$ cat src/rtl/cla_pkg.sv
// Shared types and constants for the carry-lookahead accumulator slice.
// Holds the FSM state encoding, datapath width and saturation limits.
package cla_pkg;

    localparam int ACC_W = 16;

    localparam logic [ACC_W-1:0] SAT_POS = 16'h7FFF;
    localparam logic [ACC_W-1:0] SAT_NEG = 16'h8000;

    typedef enum logic {
        ACC  = 1'b0,
        DONE = 1'b1
    } state_e;

    // Clamp value chosen by the sign of the running total before the overflowing add.
    function automatic logic [ACC_W-1:0] sat_value(input logic neg);
        return neg ? SAT_NEG : SAT_POS;
    endfunction

endpackage

$ cat src/rtl/cla_16bit.sv
// 16-bit two-level carry-lookahead adder: four 4-bit groups, with group
// generate/propagate combined by a second lookahead stage.
module cla_16bit (
    input  logic [15:0] a_i,
    input  logic [15:0] b_i,
    input  logic        cin_i,
    output logic [15:0] sum_o,
    output logic        cout_o
);

    logic [15:0] p;
    logic [15:0] g;
    logic [15:0] c;
    logic [3:0]  gp;
    logic [3:0]  gg;
    logic [4:0]  gc;

    always_comb begin
        p  = a_i ^ b_i;
        g  = a_i & b_i;
        gp = '0;
        gg = '0;
        gc = '0;
        c  = '0;

        for (int k = 0; k < 4; k++) begin
            gp[k] = p[4*k+3] & p[4*k+2] & p[4*k+1] & p[4*k];
            gg[k] = g[4*k+3]
                  | (p[4*k+3] & g[4*k+2])
                  | (p[4*k+3] & p[4*k+2] & g[4*k+1])
                  | (p[4*k+3] & p[4*k+2] & p[4*k+1] & g[4*k]);
        end

        // Group carries come straight from cin, not rippled group to group.
        gc[0] = cin_i;
        gc[1] = gg[0] | (gp[0] & cin_i);
        gc[2] = gg[1] | (gp[1] & gg[0]) | (gp[1] & gp[0] & cin_i);
        gc[3] = gg[2] | (gp[2] & gg[1]) | (gp[2] & gp[1] & gg[0])
              | (gp[2] & gp[1] & gp[0] & cin_i);
        gc[4] = gg[3] | (gp[3] & gg[2]) | (gp[3] & gp[2] & gg[1])
              | (gp[3] & gp[2] & gp[1] & gg[0])
              | (gp[3] & gp[2] & gp[1] & gp[0] & cin_i);

        for (int k = 0; k < 4; k++) begin
            c[4*k]   = gc[k];
            c[4*k+1] = g[4*k] | (p[4*k] & gc[k]);
            c[4*k+2] = g[4*k+1] | (p[4*k+1] & g[4*k]) | (p[4*k+1] & p[4*k] & gc[k]);
            c[4*k+3] = g[4*k+2] | (p[4*k+2] & g[4*k+1])
                     | (p[4*k+2] & p[4*k+1] & g[4*k])
                     | (p[4*k+2] & p[4*k+1] & p[4*k] & gc[k]);
        end

        sum_o  = p ^ c;
        cout_o = gc[4];
    end

endmodule

$ cat src/rtl/cla_accum16.sv
// Block accumulator behind a cla_16bit: sums BLOCK_LEN samples (or up to a flush)
// and hands the total plus sticky carry/overflow flags out on a valid/ready port.
module cla_accum16
    import cla_pkg::*;
#(
    parameter int BLOCK_LEN = 8,
    parameter bit SATURATE  = 1'b0
) (
    input  logic             clk,
    input  logic             rst_n,
    input  logic             in_valid,
    output logic             in_ready,
    input  logic [ACC_W-1:0] in_data,
    input  logic             in_sub,
    input  logic             flush,
    output logic             out_valid,
    input  logic             out_ready,
    output logic [ACC_W-1:0] out_sum,
    output logic             out_carry,
    output logic             out_ovf,
    output logic [7:0]       out_count
);

    state_e           state_q, state_d;
    logic [ACC_W-1:0] acc_q, acc_d;
    logic [7:0]       cnt_q, cnt_d;
    logic             carry_q, carry_d;
    logic             ovf_q, ovf_d;
    logic [ACC_W-1:0] out_sum_q, out_sum_d;
    logic [7:0]       out_count_q, out_count_d;
    logic             out_carry_q, out_carry_d;
    logic             out_ovf_q, out_ovf_d;

    logic [ACC_W-1:0] add_b;
    logic [ACC_W-1:0] add_sum;
    logic             add_cout;
    logic             add_v;
    logic [ACC_W-1:0] acc_nx;
    logic             accept;
    logic             last_beat;

    // Subtraction is a + ~x + 1, so the carry-in doubles as the subtract select.
    assign add_b = in_sub ? ~in_data : in_data;

    cla_16bit u_add (
        .a_i    (acc_q),
        .b_i    (add_b),
        .cin_i  (in_sub),
        .sum_o  (add_sum),
        .cout_o (add_cout)
    );

    assign add_v     = (acc_q[ACC_W-1] == add_b[ACC_W-1]) & (add_sum[ACC_W-1] != acc_q[ACC_W-1]);
    assign acc_nx    = (SATURATE && add_v) ? sat_value(acc_q[ACC_W-1]) : add_sum;
    assign in_ready  = (state_q == ACC);
    assign out_valid = (state_q == DONE);
    assign accept    = in_valid & in_ready;
    assign last_beat = (cnt_q == 8'(BLOCK_LEN - 1));

    always_comb begin
        state_d     = state_q;
        acc_d       = acc_q;
        cnt_d       = cnt_q;
        carry_d     = carry_q;
        ovf_d       = ovf_q;
        out_sum_d   = out_sum_q;
        out_count_d = out_count_q;
        out_carry_d = out_carry_q;
        out_ovf_d   = out_ovf_q;

        case (state_q)
            ACC: begin
                if (accept) begin
                    acc_d   = acc_nx;
                    cnt_d   = cnt_q + 8'd1;
                    carry_d = carry_q | add_cout;
                    ovf_d   = ovf_q | add_v;
                end
                // A flush on an empty block has nothing to report and is dropped.
                if ((accept && (last_beat || flush)) || (!accept && flush && (cnt_q != 8'd0))) begin
                    state_d     = DONE;
                    out_sum_d   = acc_d;
                    out_count_d = cnt_d;
                    out_carry_d = carry_d;
                    out_ovf_d   = ovf_d;
                end
            end
            DONE: begin
                if (out_ready) begin
                    state_d = ACC;
                    acc_d   = '0;
                    cnt_d   = '0;
                    carry_d = 1'b0;
                    ovf_d   = 1'b0;
                end
            end
            default: state_d = ACC;
        endcase
    end

    always_ff @(posedge clk) begin
        if (!rst_n) begin
            state_q     <= ACC;
            acc_q       <= '0;
            cnt_q       <= '0;
            carry_q     <= 1'b0;
            ovf_q       <= 1'b0;
            out_sum_q   <= '0;
            out_count_q <= '0;
            out_carry_q <= 1'b0;
            out_ovf_q   <= 1'b0;
        end else begin
            state_q     <= state_d;
            acc_q       <= acc_d;
            cnt_q       <= cnt_d;
            carry_q     <= carry_d;
            ovf_q       <= ovf_d;
            out_sum_q   <= out_sum_d;
            out_count_q <= out_count_d;
            out_carry_q <= out_carry_d;
            out_ovf_q   <= out_ovf_d;
        end
    end

    assign out_sum   = out_sum_q;
    assign out_count = out_count_q;
    assign out_carry = out_carry_q;
    assign out_ovf   = out_ovf_q;

endmodule
$ cat config.mk
export PLATFORM = ihp-sg13g2
export DESIGN_NAME = cla_accum16
export DESIGN_NICKNAME = d
export VERILOG_FILES = /design/src/rtl/cla_pkg.sv /design/src/rtl/cla_16bit.sv /design/src/rtl/cla_accum16.sv
export SDC_FILE = /design/constraint.sdc
export NUM_CORES = 1
export LEC_CHECK = 0
export ABC_AREA = 1
export BUFFER_PORTS_ARGS = -buffer_cell sg13g2_buf_2
export CORE_MARGIN = 17
export CORE_UTILIZATION = 55
export DETAILED_ROUTE_END_ITERATION = 10
export PLACE_DENSITY = 0.85
export SETUP_SLACK_MARGIN = 0.05
export SLEW_MARGIN = 15
export SYNTH_ARGS = -nofsm -noshare
export SYNTH_HDL_FRONTEND = slang
export SYNTH_SLANG_ARGS = --single-unit
$ cat constraint.sdc
create_clock -name clk -period 2.9 [get_ports clk]
set_input_delay 0.29 -clock clk [delete_from_list [all_inputs] [get_ports clk]]
set_output_delay 0.29 -clock clk [all_outputs]
set_load 0.01 [all_outputs]
==> key figures, run 1 <==
Setup path
  – CP top delay family: simple AND/OR/NAND/NOR gates
  – Crit path DAT: about 2500 ps
  – Slowest Stage Delay on Critical Path: 180 ps
  – Most used cell, CP: nand2_2
  – WP buf/inv: 2
  – CP Launch Point: in_sub
  – CP Max Fanout: 6
  – R2R cell count: 30
  – Worst r2r src: acc_q[0]$_SDFFE_PN0P_
  – Reg-to-reg endpoint: out_ovf$_SDFFE_PN0P_
  – Crit path launch type: input port
  – Worst setup EP type: flop
  – Critical Path Slowest Stage Cell: buf_1
  – Reg2reg setup slack: 580 ps
  – Worst setup path class: input port to flop
  – WP data required: 3020 ps

Layout
  – Post-layout util: 0.676
  – Final net count: around 540
  – Share of layout cells above drive strength 1: 0.151
  – Antenna diodes: 0
  – Layout fillers: 507
  – Commonest cells after routing, fill and taps aside: nand2_1 (73), a21oi_1 (61), dfrbpq_1 (53), tiehi (53), buf_2 (49)
  – Commonest non-fill, non-tap cell in the layout: nand2_1
  – Synthesis-to-layout area growth: 17.1%

Synthesis
  – Main combinational cell family by area after synthesis: simple AND/OR/NAND/NOR gates
  – Post-synthesis simple-gate area fraction: 0.205
  – Synth Register Bits: 53
  – Yosys warns: 1
  – Netlist Area Pre-Place: 5770 sq um
  – Mux cell area share after synthesis: 0
  – Complex-gate fraction of the synthesized area: 0.160
  – Avg Cell Area, Syn: approximately 14 sq um
  – XOR/XNOR share of the synthesized area: 0.116
  – Cell variety after synth: 26
  – Register area share after synthesis: 0.450
  – Synth Instances: 401

Power
  – Pint: about 1300 uW
  – Pwr Density: 254 nW/um^2
  – Worst vdd ir: 0.00714 V
  – Clock power frac: 0.161
  – Leak pwr: 0.236 uW
  – Register share of total power: 0.641
  – Psw: 384 uW
  – Sw Share: 0.223
  – Combinational share of power: 0.198

Clock network
  – Root Buffer: buf_4
  – Hold_buf cts: 0
  – Number of H-tree levels: 3
  – CTS tree: done
  – Clock sinks: 53
  – Post-CTS sizing: 0
  – CTS Buf Count: 9
  – Worst-path clk slew: 50 ps
  – CTS Buffer Depth: 2
  – Post-CTS setup buffer count: 0
  – Worst-skew pair later-pin latency: 240 ps

Timing
  – Clock skew: 8.73 ps
  – Tmin final: between 2000 and 2500 ps
  – Fmax achieved: about 420 MHz
  – Final Max Tran Viols: 0
  – Final Cycle Share: 0.819
  – Final setup vio count: 0
  – Worst slew margin: 0.862
  – Final WS setup: roughly 530 ps
  – Max-fanout violation count: 0
  – Worst slew pin tran: between 300 and 400 ps
  – Final hold slack: 269 ps
  – Final Hold Fails: 0
  – RSZ-0062 raised after global routing: no
  – Setup TNS: 0 ps

Die
  – Tapcells: 0
  – Initial Util: 0.577
  – I/O pin count: 50
  – Chip height: 136 um
  – CORE AREA: 10000 sq um
  – Die ar.: 18600 sq um
  – Row cnt: 26
  – Die Width: ~140 um

Detailed routing
  – Routed WL: 10.3 mm
  – Routed via count: 2775
  – DRC violations left: 0
  – DRC marker count from the first detailed-route iteration: 173
  – Number of vias per cell: 5.31
  – Routed WL per cell: 19.6 um
  – Iteration count of the initial detailed-routing pass: 4
  – Remaining antenna violation count: 0

Worst hold path
  – Type of the most critical hold path: input port to flop
  – Hold EP: out_count[5]$_SDFFE_PN0P_
  – Beginning of the worst hold path: rst_n
  – Hold Crit Depth: 3

GRT
  – Initial antenna violation count: 0
  – Global-route wire length before repair: 16.6 mm
  – Largest net degree at the start of global routing: 9
  – Overall fraction of global-route tracks in use: 0.0783
  – Grt ovf: 0
  – Vias in the first global route: about 2800

Placed design
  – Routability cong.: 0.477
  – Port bufs: 49
  – Post-DP HPWL: 8.20 mm
  – Pre-CTS WS: just under 300 ps

Flow run
  – Max-cap violation count: 0

Status
  – Status: finished, final reports clean
-- tightest hold or removal path: cells and delay by family --
| family | cells | cell delay, ps |
|---|---|---|
| compound gates | 2 | 80 |
| buf+inv | 1 | 90 |
-- Yosys cell counts --
library cell	n	area [sq um]
a21oi_1	61	553
a21oi_2	1	14.5
a22oi_1	1	10.8
buf_1	15	109
buf_16	1	45.4
buf_2	1	9.07
buf_4	1	14.5
dfrbpq_1	53	2600
inv_1	38	207
inv_4	1	10.9
nand2_1	73	530
nand2_2	17	185
nand2b_1	19	172
nand3_1	7	63.5
nand4_1	1	10.9
nor2_1	16	116
nor2b_1	3	27.2
nor2b_2	1	12.7
nor3_1	2	18.1
nor3_2	1	16.3
nor4_1	2	21.8
o21ai_1	38	345
or2_1	1	9.07
tiehi	1	7.26
xnor2_1	21	305
xor2_1	25	363
-- power by group through the flow --
stage / Clock (uW) / Combinational, uW / Sequential, uW
3_5_place_dp: 0 / 336 / 1120
6_report: 277 / 339 / 1100
4_1_cts: 283 / 339 / 1100
3_3_place_gp: 0 / 324 / 1110
5_1_grt: 311 / 381 / 1110
2_1_floorplan: 0 / 246 / 1120
-- sequential cells by signal, summed over array words and instances, names as in the netlist --
signal     flops
carry_q        1
cnt_q          8
out_ovf        1
out_valid      1
acc_q         16
ovf_q          1
out_count      8
out_carry      1
out_sum       16
-- final cells by class --
| class | instances | area [sq um] | area share |
|---|---|---|---|
| Clock buffer | 9 | 131 | 0.0193 |
| Clock inverter | 3 | 16.3 | 0.00242 |
| Inverter | 39 | 218 | 0.0322 |
| Multi-Input combinational cell | 290 | 2770 | 0.410 |
| Sequential cell | 53 | 2600 | 0.384 |
| Tie cell | 53 | 385 | 0.0569 |
| Timing Repair Buffer | 76 | 640 | 0.0947 |
-- through the flow --
stage,cells,cell area (sq um),total power (uW)
3_5_place_dp,511,6610,1450
2_1_floorplan,453,6150,1360
6_report,523,6760,1720
4_1_cts,523,6760,1720
3_3_place_gp,511,6610,1440
5_1_grt,523,6760,1800
-- cells by family (layout without fill, tap and decap cells) --
group	Yosys count	after routing
other	1	53
flip-flops	53	53
AND/OR/NAND/NOR	143	143
XOR/XNOR	46	46
buffers and inverters	57	127
AO/OA/AOI/OAI	101	101
-- worst max path at each step --
stage | to | slack [ps] | cells past startpoint
after floorplan | out_ovf$_SDFFE_PN0P_ | 680 | 31
after global placement | out_ovf$_SDFFE_PN0P_ | 420 | 30
after detailed placement | out_ovf$_SDFFE_PN0P_ | 290 | 30
after CTS | out_ovf$_SDFFE_PN0P_ | 540 | 30
after global routing | out_ovf$_SDFFE_PN0P_ | 230 | 29
final | out_ovf$_SDFFE_PN0P_ | 530 | 30
-- per-layer routing --
layer   vias up  GRT usage  wire (um)
Metal1     1517          -          -
Metal2     1184      0.222       6020
Metal3       74      0.105       3940
Metal4        0          0        293
Metal5        -          0          0
No activity file was read; power rests on OpenSTA's default activity.
==> run 2, diff against run 1 <==
--- a/config.mk
+++ b/config.mk
@@ -5,12 +5,12 @@
 export SDC_FILE = /design/constraint.sdc
 export NUM_CORES = 1
 export LEC_CHECK = 0
-export ABC_AREA = 1
+export ABC_AREA = 0
 export BUFFER_PORTS_ARGS = -buffer_cell sg13g2_buf_2
 export CORE_MARGIN = 17
 export CORE_UTILIZATION = 55
 export DETAILED_ROUTE_END_ITERATION = 10
-export PLACE_DENSITY = 0.85
+export PLACE_DENSITY = 0.83
 export SETUP_SLACK_MARGIN = 0.05
 export SLEW_MARGIN = 15
 export SYNTH_ARGS = -nofsm -noshare
==> constraint.sdc (replaced) <==
create_clock -name clk -period 2.43 [get_ports clk]
set_input_delay 0.243 -clock clk [delete_from_list [all_inputs] [get_ports clk]]
set_output_delay 0.243 -clock clk [all_outputs]
set_load 0.01 [all_outputs]
==> key figures, run 2 <==
Status
  – Status: finished, final reports clean (unchanged)

Synthesis
  – Synth Register Bits: 53 (unchanged)
  – Main flop type after synthesis: dfrbpq_1 (unchanged)
  – Synth Instances: 561 (was 401)
  – Yosys top cell area share: 0.340 (was 0.450)
  – Avg Cell Area, Syn: 13.6 sq um (was 14.4 sq um)
  – Synth top cells by count: o21ai_1 (65), nor2_1 (58), dfrbpq_1 (53) (was nand2_1 (73), a21oi_1 (61), dfrbpq_1 (53))
  – Top cells by area, synth: dfrbpq_1 (34%), o21ai_1 (7.7%), nor2_1 (5.5%), xnor2_1 (4.9%), a21oi_1 (4.8%) (was dfrbpq_1 (45%), a21oi_1 (9.6%), nand2_1 (9.2%), xor2_1 (6.3%), o21ai_1 (6.0%))
  – Register area share after synthesis: 0.340 (was 0.450)
  – Most numerous cell in the Yosys netlist: o21ai_1 (was nand2_1)
  – Yosys warns: 1 (unchanged)
  – Cell variety after synth: 38 (was 26)
  – Netlist Area Pre-Place: 7630 sq um (was 5770 sq um)
  – Post-synth top area cell: dfrbpq_1 (unchanged)

GRT
  – Overall fraction of global-route tracks in use: 0.0869 (was 0.0783)
  – Vias in the first global route: 3983 (was 2809)
  – Largest net degree at the start of global routing: 9 (unchanged)
  – Grt ovf: 0 (unchanged)
  – Initial antenna violation count: 0 (unchanged)
  – Global-route wire length before repair: 24.1 mm (was 16.6 mm)

Die
  – Chip height: 152 um (was 136 um)
  – Tapcells: 0 (unchanged)
  – Initial Util: 0.574 (was 0.577)
  – Die Width: 152 um (was 136 um)
  – Die ar.: 23000 sq um (was 18600 sq um)
  – CORE AREA: 13300 sq um (was 10000 sq um)
  – I/O pin count: 50 (unchanged)
  – Row cnt: 30 (was 26)

Clock network
  – CTS Buf Count: 9 (unchanged)
  – CTS Buffer Depth: 2 (unchanged)
  – Number of H-tree levels: 3 (unchanged)
  – Clock sinks: 53 (unchanged)
  – CTS tree: done (unchanged)
  – Post-CTS setup buffer count: 0 (unchanged)
  – Root Buffer: buf_4 (unchanged)
  – Worst-path clk slew: 60 ps (was 50 ps)
  – Post-CTS sizing: 0 (unchanged)
  – Hold_buf cts: 0 (unchanged)
  – Worst-skew pair later-pin latency: 240 ps (about the same)

Power
  – Worst vdd ir: 0.00436 V (was 0.00714 V)
  – Total power: 2240 uW (was 1720 uW)
  – Leak pwr: 0.346 uW (was 0.236 uW)
  – Pwr Density: 269 nW/um^2 (was 254 nW/um^2)

Timing
  – Tmin final: 2280 ps
  – RSZ-0062 raised after global routing: no (unchanged)
  – Final Max Tran Viols: 0 (unchanged)
  – Max-fanout violation count: 0 (unchanged)
  – Final Hold Fails: 0 (unchanged)
  – Final setup vio count: 0 (unchanged)
  – Final Cycle Share: 0.940
  – Final WS setup: 145 ps (was 526 ps)
  – Fmax achieved: 438 MHz
  – Clock skew: 7.16 ps (was 8.73 ps)
  – Worst slew margin: 0.818 (was 0.862)
  – Final hold slack: 202 ps (was 269 ps)
  – Worst slew pin tran: 455 ps (was 346 ps)

Flow run
  – Max-cap violation count: 0 (unchanged)

Layout
  – Commonest non-fill, non-tap cell in the layout: o21ai_1 (was nand2_1)
  – Commonest cells after routing, fill and taps aside: o21ai_1 (65), nor2_1 (58), dfrbpq_1 (53), tiehi (53), buf_2 (51) (was nand2_1 (73), a21oi_1 (61), dfrbpq_1 (53), tiehi (53), buf_2 (49))
  – Final net count: 684 (was 544)
  – Footprint of the multi-input gates: 4310 sq um (was 2770 sq um)
  – Share of layout cells above drive strength 1: 0.109 (was 0.151)
  – Layout fillers: 717 (was 507)
  – Final Instance Count excl. Fillers: 663 (was 523)
  – Post-layout util: 0.627 (was 0.676)
  – Synthesis-to-layout area growth: 9.16% (was 17.1%)
  – Antenna diodes: 0 (unchanged)
  – FF/Latch Area: 2600 sq um (unchanged)

Placed design
  – DP Cell Count: 648 (was 511)
  – Pre-CTS WS: -54.2 ps (was 295 ps)
  – Port bufs: 49 (unchanged)
  – Routability cong.: 0.494 (was 0.477)
  – Post-DP HPWL: 11.5 mm (was 8.20 mm)

Setup path
  – Critical Path Slowest Stage Cell: or4_1 (was buf_1)
  – CP Max Fanout: 7 (was 6)
  – Critical-path cell list: a21o_1 > nand3_1 > and3_1 > nor3_1 > a221oi_1 > o21ai_1 > buf_2 > a21o_1 > a21oi_1 > or4_1 > nor3_2 > mux2_1 > a21oi_2
  – WP buf/inv: 1 (was 2)
  – WP data required: 2550 ps (was 3020 ps)
  – CP top delay family: compound AO/OA/AOI/OAI gates (was simple AND/OR/NAND/NOR gates)
  – Most used cell, CP: a21o_1 (was nand2_2)
  – Worst setup path class: flop to flop (was input port to flop)
  – Reg2reg setup slack: 150 ps (was 580 ps)
  – Crit path DAT: 2410 ps (was 2500 ps)
  – Crit path launch type: flop (was input port)
  – Worst setup EP type: flop (unchanged)
  – Slowest Stage Delay on Critical Path: 290 ps (was 180 ps)

Detailed routing
  – Routed WL per cell: 21.8 um (was 19.6 um)
  – Routed WL: 14.5 mm (was 10.3 mm)
  – Remaining antenna violation count: 0 (unchanged)
  – DRC violations left: 0 (unchanged)
  – Iteration count of the initial detailed-routing pass: 5 (was 4)
  – DRC marker count from the first detailed-route iteration: 366 (was 173)
  – Number of vias per cell: 6.06 (was 5.31)
  – Routed via count: 4018 (was 2775)

Worst hold path
  – Type of the most critical hold path: input port to flop (unchanged)
-- run 2: stage by stage --
step / cell area [sq um] / setup TNS, ps
final: 8330 / 0
after global routing: 8330 / 0
after CTS: 8300 / 0
after detailed placement: 8160 / -88.9
after global placement: 8160 / 0
after floorplan: 8010 / 0
-- run 2: logic make-up (layout without fill, tap and decap cells) --
logic type | count (synthesis) | count (layout) | share of synthesized area
AND/OR/NAND/NOR | 244 | 244 | 0.285
AO/OA/AOI/OAI | 135 | 135 | 0.175
buffers and inverters | 76 | 126 | 0.0944
flip-flops | 53 | 53 | 0.340
XOR/XNOR | 42 | 42 | 0.0799
multiplexers | 10 | 10 | 0.0238
other | 1 | 53 | 0.000951
-- run 2: worst register-to-register path, stage by stage, from the launching register on --
cell,delay (ps)
dfrbpq_1,280
a21o_1,150
nand3_1,120
and3_1,130
nor3_1,90
a221oi_1,120
o21ai_1,130
buf_2,130
a21o_1,200
a21oi_1,140
or4_1,290
nor3_2,130
mux2_1,210
a21oi_2,70
-- run 2: power breakdown --
part	internal (uW)	total, uW	switching, uW
clock network	140	335	194
logic	241	566	325
registers	1280	1340	55.3
-- run 2: metal layers --
layer   GRT usage  wire [um]  vias up
Metal4          0        693        7
Metal1          -          -     2089
Metal5          0         22        -
Metal2      0.230       7650     1784
Metal3      0.130       6090      138
-- run 2: path summary, 6_finish.rpt --
path,end,depth (start not counted),start
setup reg to reg,acc_q[15]$_SDFFE_PN0P_,13,acc_q[0]$_SDFFE_PN0P_
setup / recovery,acc_q[15]$_SDFFE_PN0P_,13,acc_q[0]$_SDFFE_PN0P_
hold / removal,out_count[7]$_SDFFE_PN0P_,3,rst_n
hold reg to reg,ovf_q$_SDFFE_PN0P_,2,ovf_q$_SDFFE_PN0P_
-- run 2: layout make-up --
type | count | area share
Clock buffer | 9 | 0.0157
Tie cell | 53 | 0.0462
Inverter | 24 | 0.0159
Timing Repair Buffer | 90 | 0.0915
Multi-Input combinational cell | 431 | 0.517
Clock inverter | 3 | 0.00196
Sequential cell | 53 | 0.312
==> run 3, diff against run 2 <==
==> constraint.sdc (replaced) <==
create_clock -name clk -period 2.8 [get_ports clk]
set_input_delay 0.28 -clock clk [delete_from_list [all_inputs] [get_ports clk]]
set_output_delay 0.28 -clock clk [all_outputs]
set_load 0.01 [all_outputs]
==> key figures, run 3 (synthesis gave the netlist of run 2 again) <==
Layout
  – Layout fillers: 732 (was 717)
  – Share of layout cells above drive strength 1: 0.105 (was 0.109)
  – Synthesis-to-layout area growth: 8.42% (was 9.16%)
  – Final net count: 679 (was 684)
  – Commonest non-fill, non-tap cell in the layout: o21ai_1 (unchanged)
  – Post-layout util: 0.623 (was 0.627)
  – Commonest cells after routing, fill and taps aside: o21ai_1 (65), nor2_1 (58), dfrbpq_1 (53), tiehi (53), nand2_1 (50) (was o21ai_1 (65), nor2_1 (58), dfrbpq_1 (53), tiehi (53), buf_2 (51))
  – Antenna diodes: 0 (unchanged)

Setup path
  – Crit path DAT: 2470 ps (was 2410 ps)
  – Worst setup EP type: flop (unchanged)
  – R2R cell count: 13 (unchanged)
  – WP data required: 2900 ps (was 2550 ps)
  – Crit path launch type: input port (was flop)
  – Reg2reg setup slack: 510 ps (was 150 ps)
  – Worst setup path class: input port to flop (was flop to flop)
  – CP Launch Point: in_sub (was acc_q[0]$_SDFFE_PN0P_)
  – Reg-to-reg endpoint: out_ovf$_SDFFE_PN0P_ (was acc_q[15]$_SDFFE_PN0P_)
  – Worst setup endpoint: out_ovf$_SDFFE_PN0P_ (was acc_q[15]$_SDFFE_PN0P_)
  – Worst r2r src: acc_q[0]$_SDFFE_PN0P_ (unchanged)
  – CP Max Fanout: 8 (was 7)

Placed design
  – Post-DP HPWL: 11.7 mm (was 11.5 mm)
  – Routability cong.: 0.497 (was 0.494)
  – Port bufs: 49 (unchanged)
  – Pre-CTS WS: 228 ps (was -54.2 ps)

GRT
  – Largest net degree at the start of global routing: 9 (unchanged)
  – Overall fraction of global-route tracks in use: 0.0866 (was 0.0869)
  – Global-route wire length before repair: 24.2 mm (was 24.1 mm)
  – Grt ovf: 0 (unchanged)
  – Initial antenna violation count: 0 (unchanged)
  – Vias in the first global route: 3988 (was 3983)

Clock network
  – Hold_buf cts: 0 (unchanged)
  – Post-CTS setup buffer count: 0 (unchanged)
  – Post-CTS sizing: 0 (unchanged)
  – Clock sinks: 53 (unchanged)
  – Number of H-tree levels: 3 (unchanged)
  – Worst-skew pair later-pin latency: 240 ps (about the same)
  – CTS Buffer Depth: 2 (unchanged)
  – Worst-path clk slew: 50 ps (was 60 ps)
  – CTS tree: done (unchanged)
  – Root Buffer: buf_4 (unchanged)
  – CTS Buf Count: 9 (unchanged)

Detailed routing
  – Iteration count of the initial detailed-routing pass: 4 (was 5)
  – Remaining antenna violation count: 0 (unchanged)
  – Routed WL per cell: 22.0 um (was 21.8 um)
  – Routed via count: 3991 (was 4018)
  – DRC violations left: 0 (unchanged)
  – DRC marker count from the first detailed-route iteration: 382 (was 366)
  – Routed WL: 14.4 mm (was 14.5 mm)
  – Number of vias per cell: 6.07 (was 6.06)

Flow run
  – Max-cap violation count: 0 (unchanged)

Die
  – I/O pin count: 50 (unchanged)
  – Initial Util: 0.574 (unchanged)
  – Tapcells: 0 (unchanged)
  – CORE AREA: 13300 sq um (unchanged)
  – Row cnt: 30 (unchanged)
  – Die ar.: 23000 sq um (unchanged)
  – Die Width: 152 um (unchanged)
  – Chip height: 152 um (unchanged)

Timing
  – Setup TNS: 0 ps (unchanged)
  – Final hold slack: 247 ps (was 202 ps)
  – Final Cycle Share: 0.849
  – RSZ-0062 raised after global routing: no (unchanged)
  – Clock skew: 8.62 ps (was 7.16 ps)
  – Worst slew pin tran: 439 ps (was 455 ps)
  – Worst slew margin: 0.825 (was 0.818)
  – Final setup vio count: 0 (unchanged)
  – Fmax achieved: between 400 and 500 MHz
  – Final Hold Fails: 0 (unchanged)
  – Tmin final: ~2400 ps
  – Final WS setup: 424 ps (was 145 ps)
  – Max-fanout violation count: 0 (unchanged)
  – Final Max Tran Viols: 0 (unchanged)

Status
  – Status: finished, final reports clean (unchanged)

Power
  – Pwr Density: 233 nW/um^2 (was 269 nW/um^2)
  – Total power: 1930 uW (was 2240 uW)
  – Leak pwr: 0.344 uW (was 0.346 uW)
  – Worst vdd ir: 0.00539 V (was 0.00436 V)

Worst hold path
  – Beginning of the worst hold path: rst_n (unchanged)
  – Type of the most critical hold path: input port to flop (unchanged)
[run 3: per-layer routing]
metal	global-route usage	routed length [um]	part of all wire	vias up
Metal4	0.000982	505	0.035	2
Metal1	-	-	-	2084
Metal2	0.222	7610	0.53	1801
Metal3	0.134	6310	0.44	104
Metal5	0	27	0.0019	-
[run 3: worst max-delay path, stage by stage]
cell      delay, ps
buf_2           100
buf_1           200
xor2_1          240
xnor2_1         150
nor3_1           70
a221oi_1        220
o21ai_1         160
buf_1           150
a21oi_2         150
nor4_1          110
or4_1           250
nor4_2          130
a22oi_1         140
o21ai_1         120
[run 3: report_power, final]
group	switching (uW)	total [uW]	internal [uW]
Clock	167	289	122
Sequential	48.0	1160	1110
Combinational	274	478	204
[run 3: worst min path at each step]
stage                                end  slack, ps  depth (start not counted)
2_1_floorplan         ovf_q$_SDFFE_PN0P_        270                          2
3_3_place_gp          ovf_q$_SDFFE_PN0P_        280                          2
3_5_place_dp          ovf_q$_SDFFE_PN0P_        290                          2
4_1_cts        out_count[7]$_SDFFE_PN0P_        240                          3
5_1_grt        out_count[7]$_SDFFE_PN0P_        230                          3
6_report       out_count[7]$_SDFFE_PN0P_        250                          3
[run 3: stage by stage]
stage | area (sq um) | std cells
after global routing | 8270 | 658
after floorplan | 8010 | 613
after detailed placement | 8120 | 646
after global placement | 8120 | 646
final | 8270 | 658
after CTS | 8270 | 658
[run 3: area by class of cell]
type	count	area (sq um)	share of cell area
multi-input combinational	431	4310	0.521
sequential	53	2600	0.314
timing repair buffer	85	706	0.0853
tie	53	385	0.0465
inverter	24	132	0.0160
clock buffer	9	131	0.0158
clock inverter	3	16.3	0.00197
